$ cat src/rtl/jstk2_spi_responder.sv
// SPI mode-0 slave that emulates the Pmod JSTK2 joystick: serves the 5-byte
// position/button packet on MISO and decodes the "set LED" command from MOSI.
module jstk2_spi_responder #(
  parameter int unsigned SYNC_STAGES  = 2,
  parameter int unsigned PACKET_BYTES = 5,
  parameter logic [7:0]  LED_CMD      = 8'h84
) (
  input  logic        clk,
  input  logic        rst,
  input  logic        sclk,
  input  logic        ss,
  input  logic        mosi,
  output logic        miso,
  output logic        miso_oe,
  input  logic [9:0]  x_pos,
  input  logic [9:0]  y_pos,
  input  logic [1:0]  buttons,
  output logic [23:0] led_rgb,
  output logic        frame_done,
  output logic        frame_err
);

  typedef enum logic {IDLE, ACTIVE} state_t;

  state_t                 state;
  logic [SYNC_STAGES-1:0] sclk_sync, ss_sync, mosi_sync;
  logic                   sclk_prev, ss_prev, armed;
  logic [2:0]             bit_cnt, byte_cnt;
  logic [7:0]             tx_sh, rx, cmd, stage_r, stage_g, stage_b;
  logic [9:0]             snap_x, snap_y;
  logic [1:0]             snap_btn;

  // Metastability synchronizers for the asynchronous SPI pins
  always_ff @(posedge clk) begin
    sclk_sync <= {sclk_sync[SYNC_STAGES-2:0], sclk};
    ss_sync   <= {ss_sync[SYNC_STAGES-2:0], ss};
    mosi_sync <= {mosi_sync[SYNC_STAGES-2:0], mosi};
  end

  logic sclk_s, ss_s, mosi_s;
  logic sclk_rise_c, sclk_fall_c, ss_rise_c, ss_fall_c;
  logic [7:0] rx_next_c;

  assign sclk_s      = sclk_sync[SYNC_STAGES-1];
  assign ss_s        = ss_sync[SYNC_STAGES-1];
  assign mosi_s      = mosi_sync[SYNC_STAGES-1];
  assign sclk_rise_c = ~sclk_prev & sclk_s;
  assign sclk_fall_c = sclk_prev & ~sclk_s;
  assign ss_rise_c   = ~ss_prev & ss_s;
  assign ss_fall_c   = ss_prev & ~ss_s;
  assign rx_next_c   = {rx[6:0], mosi_s};

  function automatic logic [7:0] tx_byte(input logic [2:0] idx, input logic [9:0] x,
                                         input logic [9:0] y, input logic [1:0] btn);
    if (32'(idx) >= PACKET_BYTES) return 8'h00;
    case (idx)
      3'd0:    return x[7:0];
      3'd1:    return {6'b0, x[9:8]};
      3'd2:    return y[7:0];
      3'd3:    return {6'b0, y[9:8]};
      3'd4:    return {6'b0, btn};
      default: return 8'h00;
    endcase
  endfunction

  // Frame FSM; armed blocks a frame start until ss has been seen high after reset
  always_ff @(posedge clk) begin
    if (!rst) begin
      state      <= IDLE;
      miso       <= 1'b0;
      miso_oe    <= 1'b0;
      led_rgb    <= 24'h0;
      frame_done <= 1'b0;
      frame_err  <= 1'b0;
      sclk_prev  <= 1'b0;
      ss_prev    <= 1'b1;
      armed      <= 1'b0;
      bit_cnt    <= 3'd0;
      byte_cnt   <= 3'd0;
      tx_sh      <= 8'h00;
      rx         <= 8'h00;
      cmd        <= 8'h00;
      stage_r    <= 8'h00;
      stage_g    <= 8'h00;
      stage_b    <= 8'h00;
      snap_x     <= 10'h0;
      snap_y     <= 10'h0;
      snap_btn   <= 2'b0;
    end else begin
      sclk_prev  <= sclk_s;
      ss_prev    <= ss_s;
      frame_done <= 1'b0;
      frame_err  <= 1'b0;
      if (ss_s) armed <= 1'b1;
      case (state)
        IDLE: begin
          if (ss_fall_c && armed) begin
            state    <= ACTIVE;
            snap_x   <= x_pos;
            snap_y   <= y_pos;
            snap_btn <= buttons;
            tx_sh    <= tx_byte(3'd0, x_pos, y_pos, buttons);
            miso     <= tx_byte(3'd0, x_pos, y_pos, buttons) >> 7 != 8'h00;
            miso_oe  <= 1'b1;
            bit_cnt  <= 3'd0;
            byte_cnt <= 3'd0;
          end
        end
        ACTIVE: begin
          if (ss_rise_c) begin
            state      <= IDLE;
            miso       <= 1'b0;
            miso_oe    <= 1'b0;
            frame_done <= 1'b1;
            frame_err  <= (bit_cnt != 3'd0);
            if (cmd == LED_CMD && byte_cnt >= 3'd4 && bit_cnt == 3'd0)
              led_rgb <= {stage_r, stage_g, stage_b};
          end else if (sclk_rise_c) begin
            rx      <= rx_next_c;
            bit_cnt <= bit_cnt + 3'd1;
            if (bit_cnt == 3'd7) begin
              if (byte_cnt != 3'd7) byte_cnt <= byte_cnt + 3'd1;
              case (byte_cnt)
                3'd0:    cmd     <= rx_next_c;
                3'd1:    stage_r <= rx_next_c;
                3'd2:    stage_g <= rx_next_c;
                3'd3:    stage_b <= rx_next_c;
                default: ;
              endcase
            end
          end else if (sclk_fall_c) begin
            if (bit_cnt == 3'd0) begin
              tx_sh <= tx_byte(byte_cnt, snap_x, snap_y, snap_btn);
              miso  <= tx_byte(byte_cnt, snap_x, snap_y, snap_btn) >> 7 != 8'h00;
            end else begin
              tx_sh <= {tx_sh[6:0], 1'b0};
              miso  <= tx_sh[6];
            end
          end
        end
        default: state <= IDLE;
      endcase
    end
  end

endmodule

$ cat config.mk
export PLATFORM = asap7
export DESIGN_NAME = jstk2_spi_responder
export DESIGN_NICKNAME = d
export VERILOG_FILES = /design/src/rtl/jstk2_spi_responder.sv
export SDC_FILE = /design/constraint.sdc
export NUM_CORES = 1
export LEC_CHECK = 0
export ABC_AREA = 0
export BUFFER_PORTS_ARGS = -buffer_cell BUFx2_ASAP7_75t_R
export CAP_MARGIN = 20
export CORE_MARGIN = 1
export CORE_UTILIZATION = 40
export CORNER = TC
export DETAILED_ROUTE_END_ITERATION = 12
export SYNTH_ARGS = -nofsm -noshare
export SYNTH_HDL_FRONTEND = slang
export SYNTH_SLANG_ARGS = --single-unit
$ cat constraint.sdc
# times in ps, capacitances in fF
create_clock -name clk -period 248 [get_ports clk]
set_input_delay 74.4 -clock clk [delete_from_list [all_inputs] [get_ports clk]]
set_output_delay 74.4 -clock clk [all_outputs]
set_load 10 [all_outputs]
==> run_results.csv, run 1 <==
group,metric,value,unit
run_status,outcome,"complete, but fails checks",
run_status,violations,"negative setup slack",
clocking,cts_sinks,112,
global_routing,grt_pass1_vias,4572,
floorplanning,pin_count,55,
timing,layout_setup_ws,-2.60,ps
clocking,clk_path_buf_depth,2,
timing,fin_crit_sh,1.01,
yosys,synth-seq-cells,112,
floorplanning,coreArea,171,um2
yosys,ys_top_cells_by_area,"DFFHQNx1 (46%), OA211x2 (15%), NAND2x1 (11%)",
place,port_buffers,54,
global_routing,grt_max_degree,43,
clocking,cts-buffers-inserted,9,
route,wl,1320,um
pwr,ir_drop,0.00358,V
global_routing,grt_usage,0.0701,
yosys,synth_flop_cell,"DFFHQNx1",
timing,finalSetupViolations,3,
yosys,synth_cells,529,
timing,fin_worst_skew,6.34,ps
critical_path,rr_worst_depth,5,
layout,layout-drive-gt1-share,0.468,
floorplanning,start_util,0.412,
timing,hold_viol_final,0,
route,wl_per_cell,1.76,um
pwr,p_leak,99.4,nW
clocking,clkTransAtPathRegs,34,ps
timing,worst_pin_slew,76.7,ps
clocking,cts_tree,"built",
yosys,syn_area_per_cell,0.133,um2
route,drt_first_pass_iters,3,
floorplanning,rows,48,
critical_path,slowest_delay,77,ps
route,via_count,4831,
yosys,yosys-top-cells-count,"DFFHQNx1 (112), OA211x2 (93), NAND2x1 (87)",
pwr,p_per_area,11400,nW/um2
route,antenna_left,0,
place,place.gp.congestion,0.550,
yosys,synth_warnings,1,
global_routing,grt_pass1_wl,2110,um
floorplanning,die_x,15.3,um
route,route.detailed.drc,0,
clocking,insertion_delay,70,ps
critical_path,critPathMaxFanout,8,
floorplanning,die_area,234,um2
route,via_per_inst,6.44,
yosys,netlist_area,70.6,um2
critical_path,worstPathArrival,306,ps
layout,finalCoreUtilization,0.515,
worst_hold_path,hold_class,"in -> reg",
timing,clock.fmax,3990,MHz
route,drt_iter0_drc,143,
timing,rsz0062_at_grt,"yes",
layout,antenna_cells,0,
critical_path,crit_chain,"OR3x1, OR4x1, BUFx6f, NAND2x2, OA211x2",
job,drv_cap,0,
worst_hold_path,holdPathStages,2,
critical_path,crit_type,"reg -> reg",
layout,nets,676,
timing,period_needed,251,ps
yosys,ys_async_sr_fraction,0,
global_routing,grt-ovfl-total,0,
yosys,yosysMostFrequentCell,"DFFHQNx1",
yosys,synth_top_area_share,0.463,
yosys,seq_area_frac_synth,0.463,
yosys,yosysUniqueCellTypes,31,
critical_path,cp.required,304,ps
place,hpwl,875,um
critical_path,start_kind,"register",
clocking,ctsRootBufferMaster,"BUFx4",
critical_path,cp_slowest_cell,"DFFHQNx1",
timing,slew_viol_final,0,
place,pre_cts_ws,-6.53,ps
yosys,synth_top_area_cell,"DFFHQNx1",
layout,synthToLayoutAreaGrowth,25.0,%
timing,relSlewSlack,0.760,
critical_path,cp-end-kind,"register",
floorplanning,die_y,15.3,um
yosys,syn_nets,556,
clocking,cts-htree-levels,3,
cells in the final DEF, fill, tap and decap left out, types with 2 or more instances in the layout:
cell type  count
OR2x2          7
AND3x1         5
AOI21x1        5
NAND2x1       82
BUFx3         74
BUFx2         33
NAND2x2        5
AO32x1         3
AND2x2        12
OR4x1          4
DFFHQNx1     112
OA21x2        11
NAND3x2        2
AO21x1        14
AOI211x1       3
BUFx4          9
OA211x2       93
OR5x1          3
AND4x1         4
INVx1         78
BUFx24         2
OAI21x1       10
OR3x1         14
INVx2          2
BUFx6f        42
NOR2x1         4
AO221x1        5
routing by layer:
metal	wire length, um	track usage	vias up
M7	0	0	-
M6	0	0	0
M5	41	0.0250	0
M4	83	0.0192	42
M3	669	0.144	173
M2	522	0.153	2593
M1	-	-	2023
stage by stage:
step / power, mW / cell area (um2) / setup TNS [ps] / hold WS [ps] / instances
floorplan: 0.641 / 71.5 / -352 / 42.4 / 529
global placement: 0.658 / 77.7 / -18.0 / 42.5 / 679
detailed placement: 0.659 / 77.7 / -108 / 42.7 / 679
CTS: 1.00 / 84.9 / 0 / 0.214 / 730
global route: 1.03 / 88.3 / -320 / 11.5 / 750
finish: 1.00 / 88.3 / -5.71 / 16.9 / 750
power by group:
group,switching (mW),leakage [nW],internal (mW)
clock,0.192,3.19,0.165
sequential,0.00857,24.7,0.546
combinational,0.0441,71.4,0.0465
sequential cells by signal (all words and copies together) (netlist names):
signal and cells:
frame_err 1, ss_sync 2, ss_prev 1, rx 7, snap_btn 2, mosi_sync 2, miso 1, byte_cnt 3
snap_x 10, stage_b 8, tx_sh 7, stage_r 8, cmd 8, miso_oe 1, armed 1, stage_g 8
state 1, bit_cnt 3, led_rgb 24, sclk_prev 1, sclk_sync 2, frame_done 1, snap_y 10
worst max-delay path, delay by kind of cell (launching register included):
family	cells	cell delay, ps
compound gates	1	28
buf+inv	1	27
flops	1	77
simple gates	3	101
final timing paths:
path                 from            to  slack [ps]
max           byte_cnt[0]    stage_r[6]          -3
min                  sclk  sclk_sync[0]          17
max reg2reg   byte_cnt[0]    stage_r[6]          -3
min reg2reg  sclk_sync[0]  sclk_sync[1]          41
cells by family after synthesis:
logic type	count (synthesis)	share of synthesized area
AND/OR/NAND/NOR	148	0.190
AO/OA/AOI/OAI	148	0.242
buffers and inverters	121	0.106
flip-flops	112	0.463
cell type report:
cell class | instances | area [um2]
repair buffers | 149 | 15.0
flip-flops and latches | 112 | 32.7
well taps | 96 | 2.80
multi-input cells | 296 | 31.4
clock inverters | 4 | 0.860
clock buffers | 12 | 1.91
fillers | 885 | 83.2
inverters | 81 | 3.62
what timing repair did:
item                                    in CTS  in global routing
pin swaps                                    4                  8
hold buffers                                 2                  1
endpoints found under the setup margin      72                105
setup buffers                               29                 18
gates resized for setup                     55                 48
cloned                                       4                  1
endpoints found under the hold margin        2                  1
Power figures use the tool's default switching activity.
==> inputs of run 2 (changes only) <==
--- a/config.mk
+++ b/config.mk
@@ -12,6 +12,7 @@
 export CORE_UTILIZATION = 40
 export CORNER = TC
 export DETAILED_ROUTE_END_ITERATION = 12
+export PLACE_DENSITY_LB_ADDON = 0.1
 export SYNTH_ARGS = -nofsm -noshare
 export SYNTH_HDL_FRONTEND = slang
 export SYNTH_SLANG_ARGS = --single-unit
==> run 2 against run 1 <==
The flow still finishes with violations (negative setup slack); critical path depth up 1; worst hold slack better by 4.7 ps; count of clock-buffer cells in the layout up 1; critical endpoint is now stage_b[4]; sequential power about the same; die area unchanged; combinational power up 7.8%; design area down 0.12%; highest routed layer unchanged; flip-flop and latch count unchanged; worst setup slack worse by 0.85 ps; sequential share of layout area about the same; clock power down 20%; register-to-register slack about the same.
==> run_results.csv, run 2 (synthesis gave the netlist of run 1 again) <==
group,metric,value,unit
floorplanning,die_area,234,um2
floorplanning,pin_count,55,
timing,worst_pin_slew,75.8,ps
timing,fin_crit_sh,1.01,
timing,rsz0062_at_grt,"yes",
clocking,cts_tree,"built",
clocking,cts_sinks,112,
layout,top_regs,"led_rgb: 24 flops, snap_x: 10 flops, snap_y: 10 flops",
global_routing,grt_pass1_vias,4493,
route,drt_first_pass_iters,4,
global_routing,grt_max_degree,45,
floorplanning,start_util,0.412,
floorplanning,coreArea,171,um2
route,wl_per_cell,1.85,um
timing,clock.fmax,3980,MHz
critical_path,cp.required,304,ps
timing,slew_viol_final,0,
timing,hold-worst-slack,21.6,ps
clocking,clkTransAtPathRegs,33,ps
clocking,clk_path_buf_depth,2,
route,antenna_left,0,
job,drv_cap,0,
critical_path,start_kind,"register",
place,dp.cells,679,
floorplanning,die_y,15.3,um
timing,hold_viol_final,0,
route,routed.top_layer,"M5",
route,via_count,4831,
layout,fillCellCount,837,
run_status,violations,"negative setup slack",
route,via_per_inst,6.45,
pwr,p_per_area,10600,nW/um2
timing,finalSetupViolations,14,
layout,top_register,"led_rgb",
route,wl_m3,726,um
timing,relSlewSlack,0.763,
timing,tns,-19.0,ps
route,drt_iter0_drc,139,
layout,mostFrequentLayoutCell,"DFFHQNx1",
place,port_buffers,54,
pwr,p_leak,100,nW
floorplanning,rows,48,
clocking,ctsRootBufferMaster,"BUFx4",
run_status,outcome,"complete, but fails checks",
layout,layout-drive-gt1-share,0.482,
timing,layout_setup_ws,-3.44,ps
place,hpwl,883,um
place,place.gp.congestion,0.563,
global_routing,grt_pass1_wl,2100,um
critical_path,worstPathArrival,308,ps
critical_path,critPathMaxFanout,8,
clocking,insertion_delay,68,ps
layout,nets,675,
layout,largest_register_ff_count,24,
pwr,ir_drop,0.00347,V
global_routing,grt_usage,0.0706,
timing,fin_worst_skew,5.91,ps
critical_path,crit_type,"reg -> reg",
global_routing,grt-ovfl-total,0,
layout,instances_no_fill,749,
worst_hold_path,hold_class,"in -> reg",
clocking,cts-buffers-inserted,9,
floorplanning,die_x,15.3,um
layout,synthToLayoutAreaGrowth,24.9,%
timing,period_needed,251,ps
critical_path,cp-end-kind,"register",
layout,layout_common_cells,"DFFHQNx1 (112), OA211x2 (93), INVx1 (78)",
route,wl,1390,um
layout,antenna_cells,0,
route,wl_m2,548,um
route,route.detailed.drc,0,
route,dr_wl_m4,71,um
clocking,cts-htree-levels,3,
pwr,total_power,0.937,mW
[run 2: worst paths after layout]
path | from | endpoint | slack (ps) | depth (start not counted)
min reg2reg | sclk_sync[0] | sclk_sync[1] | 36 | 1
max | byte_cnt[1] | stage_b[4] | -3 | 6
min | sclk | sclk_sync[0] | 22 | 2
max reg2reg | byte_cnt[1] | stage_b[4] | -3 | 6
[run 2: cell type report]
class / instances / area (um2) / share of cell area
Clock buffer: 13 / 1.39 / 0.0157
Tap cell: 96 / 2.80 / 0.0317
Multi-Input combinational cell: 296 / 31.9 / 0.361
Clock inverter: 3 / 0.292 / 0.00331
Sequential cell: 112 / 32.7 / 0.370
Timing Repair Buffer: 148 / 15.6 / 0.177
Inverter: 81 / 3.62 / 0.0410
[run 2: routing by layer]
metal  vias up  global-route usage
M7           -                   0
M6           0                   0
M5           0              0.0273
M4          45              0.0196
M3         195               0.148
M2        2569               0.148
M1        2022                   -
[run 2: power breakdown]
group	total (mW)	switching, mW	internal (mW)	leakage [nW]
Clock	0.284	0.178	0.105	2.01
Sequential	0.556	0.00931	0.546	24.7
Combinational	0.0978	0.0469	0.0509	73.6
Total	0.937	0.235	0.702	100
[run 2: critical path, stage by stage, from the launching register on]
cell and delay (ps):
DFFHQNx1 61, BUFx3 26, OR3x1 33, OR4x1 44
BUFx6f 29, NAND2x1 16, OA211x2 27
[run 2: what timing repair did]
item                                    CTS  global route
setup buffers                            30            13
gates cloned                              1             7
pin swaps                                 4            32
hold buffers                              0             3
endpoints found under the setup margin   73           113
endpoints found under the hold margin     0             3
gates resized for setup                  34            88
[run 2: metrics by stage]
step	cell area [um2]	utilization	setup slack (ps)
finish	88.2	0.514	-3.44
CTS	82.8	0.483	-5.26
global route	88.2	0.514	-8.40
floorplan	71.5	-	-18.9
global placement	77.7	0.453	-9.30
detailed placement	77.7	0.453	-9.69
==> inputs of run 3 (changes only) <==
==> constraint.sdc (replaced) <==
# times in ps, capacitances in fF
create_clock -name clk -period 280 [get_ports clk]
set_input_delay 84 -clock clk [delete_from_list [all_inputs] [get_ports clk]]
set_output_delay 84 -clock clk [all_outputs]
set_load 10 [all_outputs]
==> run 3 against run 2 <==
The flow now finishes without violations; final cell count fell by 9.1%; clock skew fell by 1.4 ps; first-iteration DRC count rose by 3.6%; sequential power fell by 12%; register-to-register slack improved by 16 ps; combinational power fell by 30%; worst hold slack got worse by 8.0 ps; utilization fell by 5.7 points; sequential share of layout area rose by 4.6 points; global-route usage fell by 0.22 points; critical path depth fell by 4; critical path type is now reg -> out; largest cell class unchanged; largest power group unchanged.
==> run_results.csv, run 3 (synthesis gave the netlist of run 1 again) <==
group,metric,value,unit
pwr,total_power,0.832,mW
place,placed_area,76.2,um2
floorplanning,die_area,234,um2
timing,rsz0062_at_grt,"no",
route,drt_first_pass_iters,4,
global_routing,grt-ovfl-total,0,
timing,worst_pin_slew,99.0,ps
layout,finalCoreUtilization,0.458,
floorplanning,rows,48,
layout,nets,608,
route,wl_per_cell,1.84,um
critical_path,cp.required,196,ps
layout,layout_common_cells,"DFFHQNx1 (112), OA211x2 (93), NAND2x1 (84)",
route,route.detailed.drc,0,
layout,largest_register_ff_count,24,
pwr,ir_drop,0.00279,V
place,dp.cells,664,
pwr,p_per_area,10600,nW/um2
critical_path,cp_num_buf_inv,2,
timing,relSlewSlack,0.691,
floorplanning,pin_count,55,
timing,hold_viol_final,0,
layout,multi_input_area,30.6,um2
floorplanning,start_util,0.412,
timing,tns,0,ps
route,via_count,4491,
layout,antenna_cells,0,
critical_path,critPathMaxFanout,2,
timing,period_needed,269,ps
clocking,ctsRootBufferMaster,"BUFx4",
clocking,cts-htree-levels,3,
pwr,p_leak,77.4,nW
route,wl,1250,um
clocking,ctsHoldBuffers,0,
timing,fin_worst_skew,4.48,ps
clocking,clkTransAtPathRegs,31,ps
job,drv_cap,0,
timing,fin_crit_sh,0.962,
timing,slew_viol_final,0,
clocking,cts_tree,"built",
run_status,outcome,"finished clean",
layout,fillCellCount,876,
critical_path,cp-end-kind,"primary output",
layout,synthToLayoutAreaGrowth,11.1,%
layout,instances_no_fill,681,
worst_hold_path,hold_class,"in -> reg",
layout,top_regs,"led_rgb: 24 flops, snap_x: 10 flops, snap_y: 10 flops",
place,port_buffers,54,
route,via_per_inst,6.59,
global_routing,grt_usage,0.0684,
place,place.gp.congestion,0.528,
global_routing,grt_pass1_vias,4364,
layout,top_register,"led_rgb",
layout,mostFrequentLayoutCell,"DFFHQNx1",
floorplanning,die_x,15.3,um
critical_path,crit_chain,"INVx1, BUFx2",
floorplanning,coreArea,171,um2
global_routing,grt_pass1_wl,2050,um
critical_path,slowest_delay,66,ps
critical_path,crit_type,"reg -> out",
route,drt_iter0_drc,144,
place,hpwl,848,um
route,antenna_left,0,
clocking,cts-buffers-inserted,9,
worst_hold_path,holdPathStages,1,
critical_path,worstPathArrival,185,ps
clocking,clk_path_buf_depth,2,
layout,seq_area,32.7,um2
critical_path,start_kind,"register",
critical_path,rr_worst_depth,6,
timing,clock.fmax,3710,MHz
clocking,insertion_delay,67,ps
critical_path,cp_slowest_cell,"DFFHQNx1",
clocking,cts_sinks,112,
critical_path,critical_path_depth,2,
global_routing,grt_max_degree,68,
layout,layout-drive-gt1-share,0.385,
critical_path,crit_family,"flip-flops",
floorplanning,die_y,15.3,um
timing,finalSetupViolations,0,
layout,fin_area,78.5,um2
run 3: cell types whose count changed in the layout (fill, tap and decap cells not counted), moves of 2 or more:
cell / change
NAND2x1: +12
BUFx4f: -2
NAND2x2: -12
BUFx3: -56
AND4x1: +3
BUFx6f: -31
BUFx2: +23
BUFx12f: -4
AND4x2: -3
run 3: per-layer routing:
layer / up-vias / wire, um / global-route usage
M2: 2410 / 507 / 0.147
M6: 0 / 0 / 0
M5: 0 / 38 / 0.0211
M3: 148 / 631 / 0.141
M4: 44 / 75 / 0.0234
M1: 1889 / - / -
M7: - / 0 / 0
run 3: worst reg2reg max path: stages, from the launching register on:
cell and delay, ps:
DFFHQNx1 63, AND3x1 31, AND5x1 45, NAND3x1 19, BUFx12 36, NAND2x2 33
OA211x2 29
run 3: report_power, final:
part | internal (mW) | switching (mW) | leakage, nW | total (mW)
Combinational | 0.0319 | 0.0365 | 50.2 | 0.0685
Sequential | 0.484 | 0.00766 | 24.7 | 0.492
Clock | 0.118 | 0.154 | 2.47 | 0.272
run 3: metrics by stage:
step | hold WS [ps] | setup WS (ps)
5_1_grt | 6.71 | 0.657
3_5_place_dp | 42.7 | 17.7
2_1_floorplan | 42.4 | 2.10
4_1_cts | 10.7 | 11.0
6_report | 13.6 | 10.5
3_3_place_gp | 42.9 | 22.2
run 3: path summary, 6_finish.rpt:
check | startpoint | to | slack, ps
max | led_rgb[17] | led_rgb[17] | 11
min | sclk | sclk_sync[0] | 14
max reg2reg | bit_cnt[1] | led_rgb[16] | 13
min reg2reg | ss_sync[0] | ss_sync[1] | 42
run 3: area by class of cell:
| class | instances | area share |
|---|---|---|
| sequential | 112 | 0.416 |
| multi-input combinational | 296 | 0.391 |
| timing repair buffer | 81 | 0.0875 |
| inverter | 81 | 0.0459 |
| tap | 96 | 0.0357 |
| clock buffer | 12 | 0.0208 |
| clock inverter | 3 | 0.00334 |
run 3: repair_timing:
item / CTS / global route
gates resized for setup: 0 / 5
setup endpoints to repair: 0 / 14
setup buffers: 0 / 1
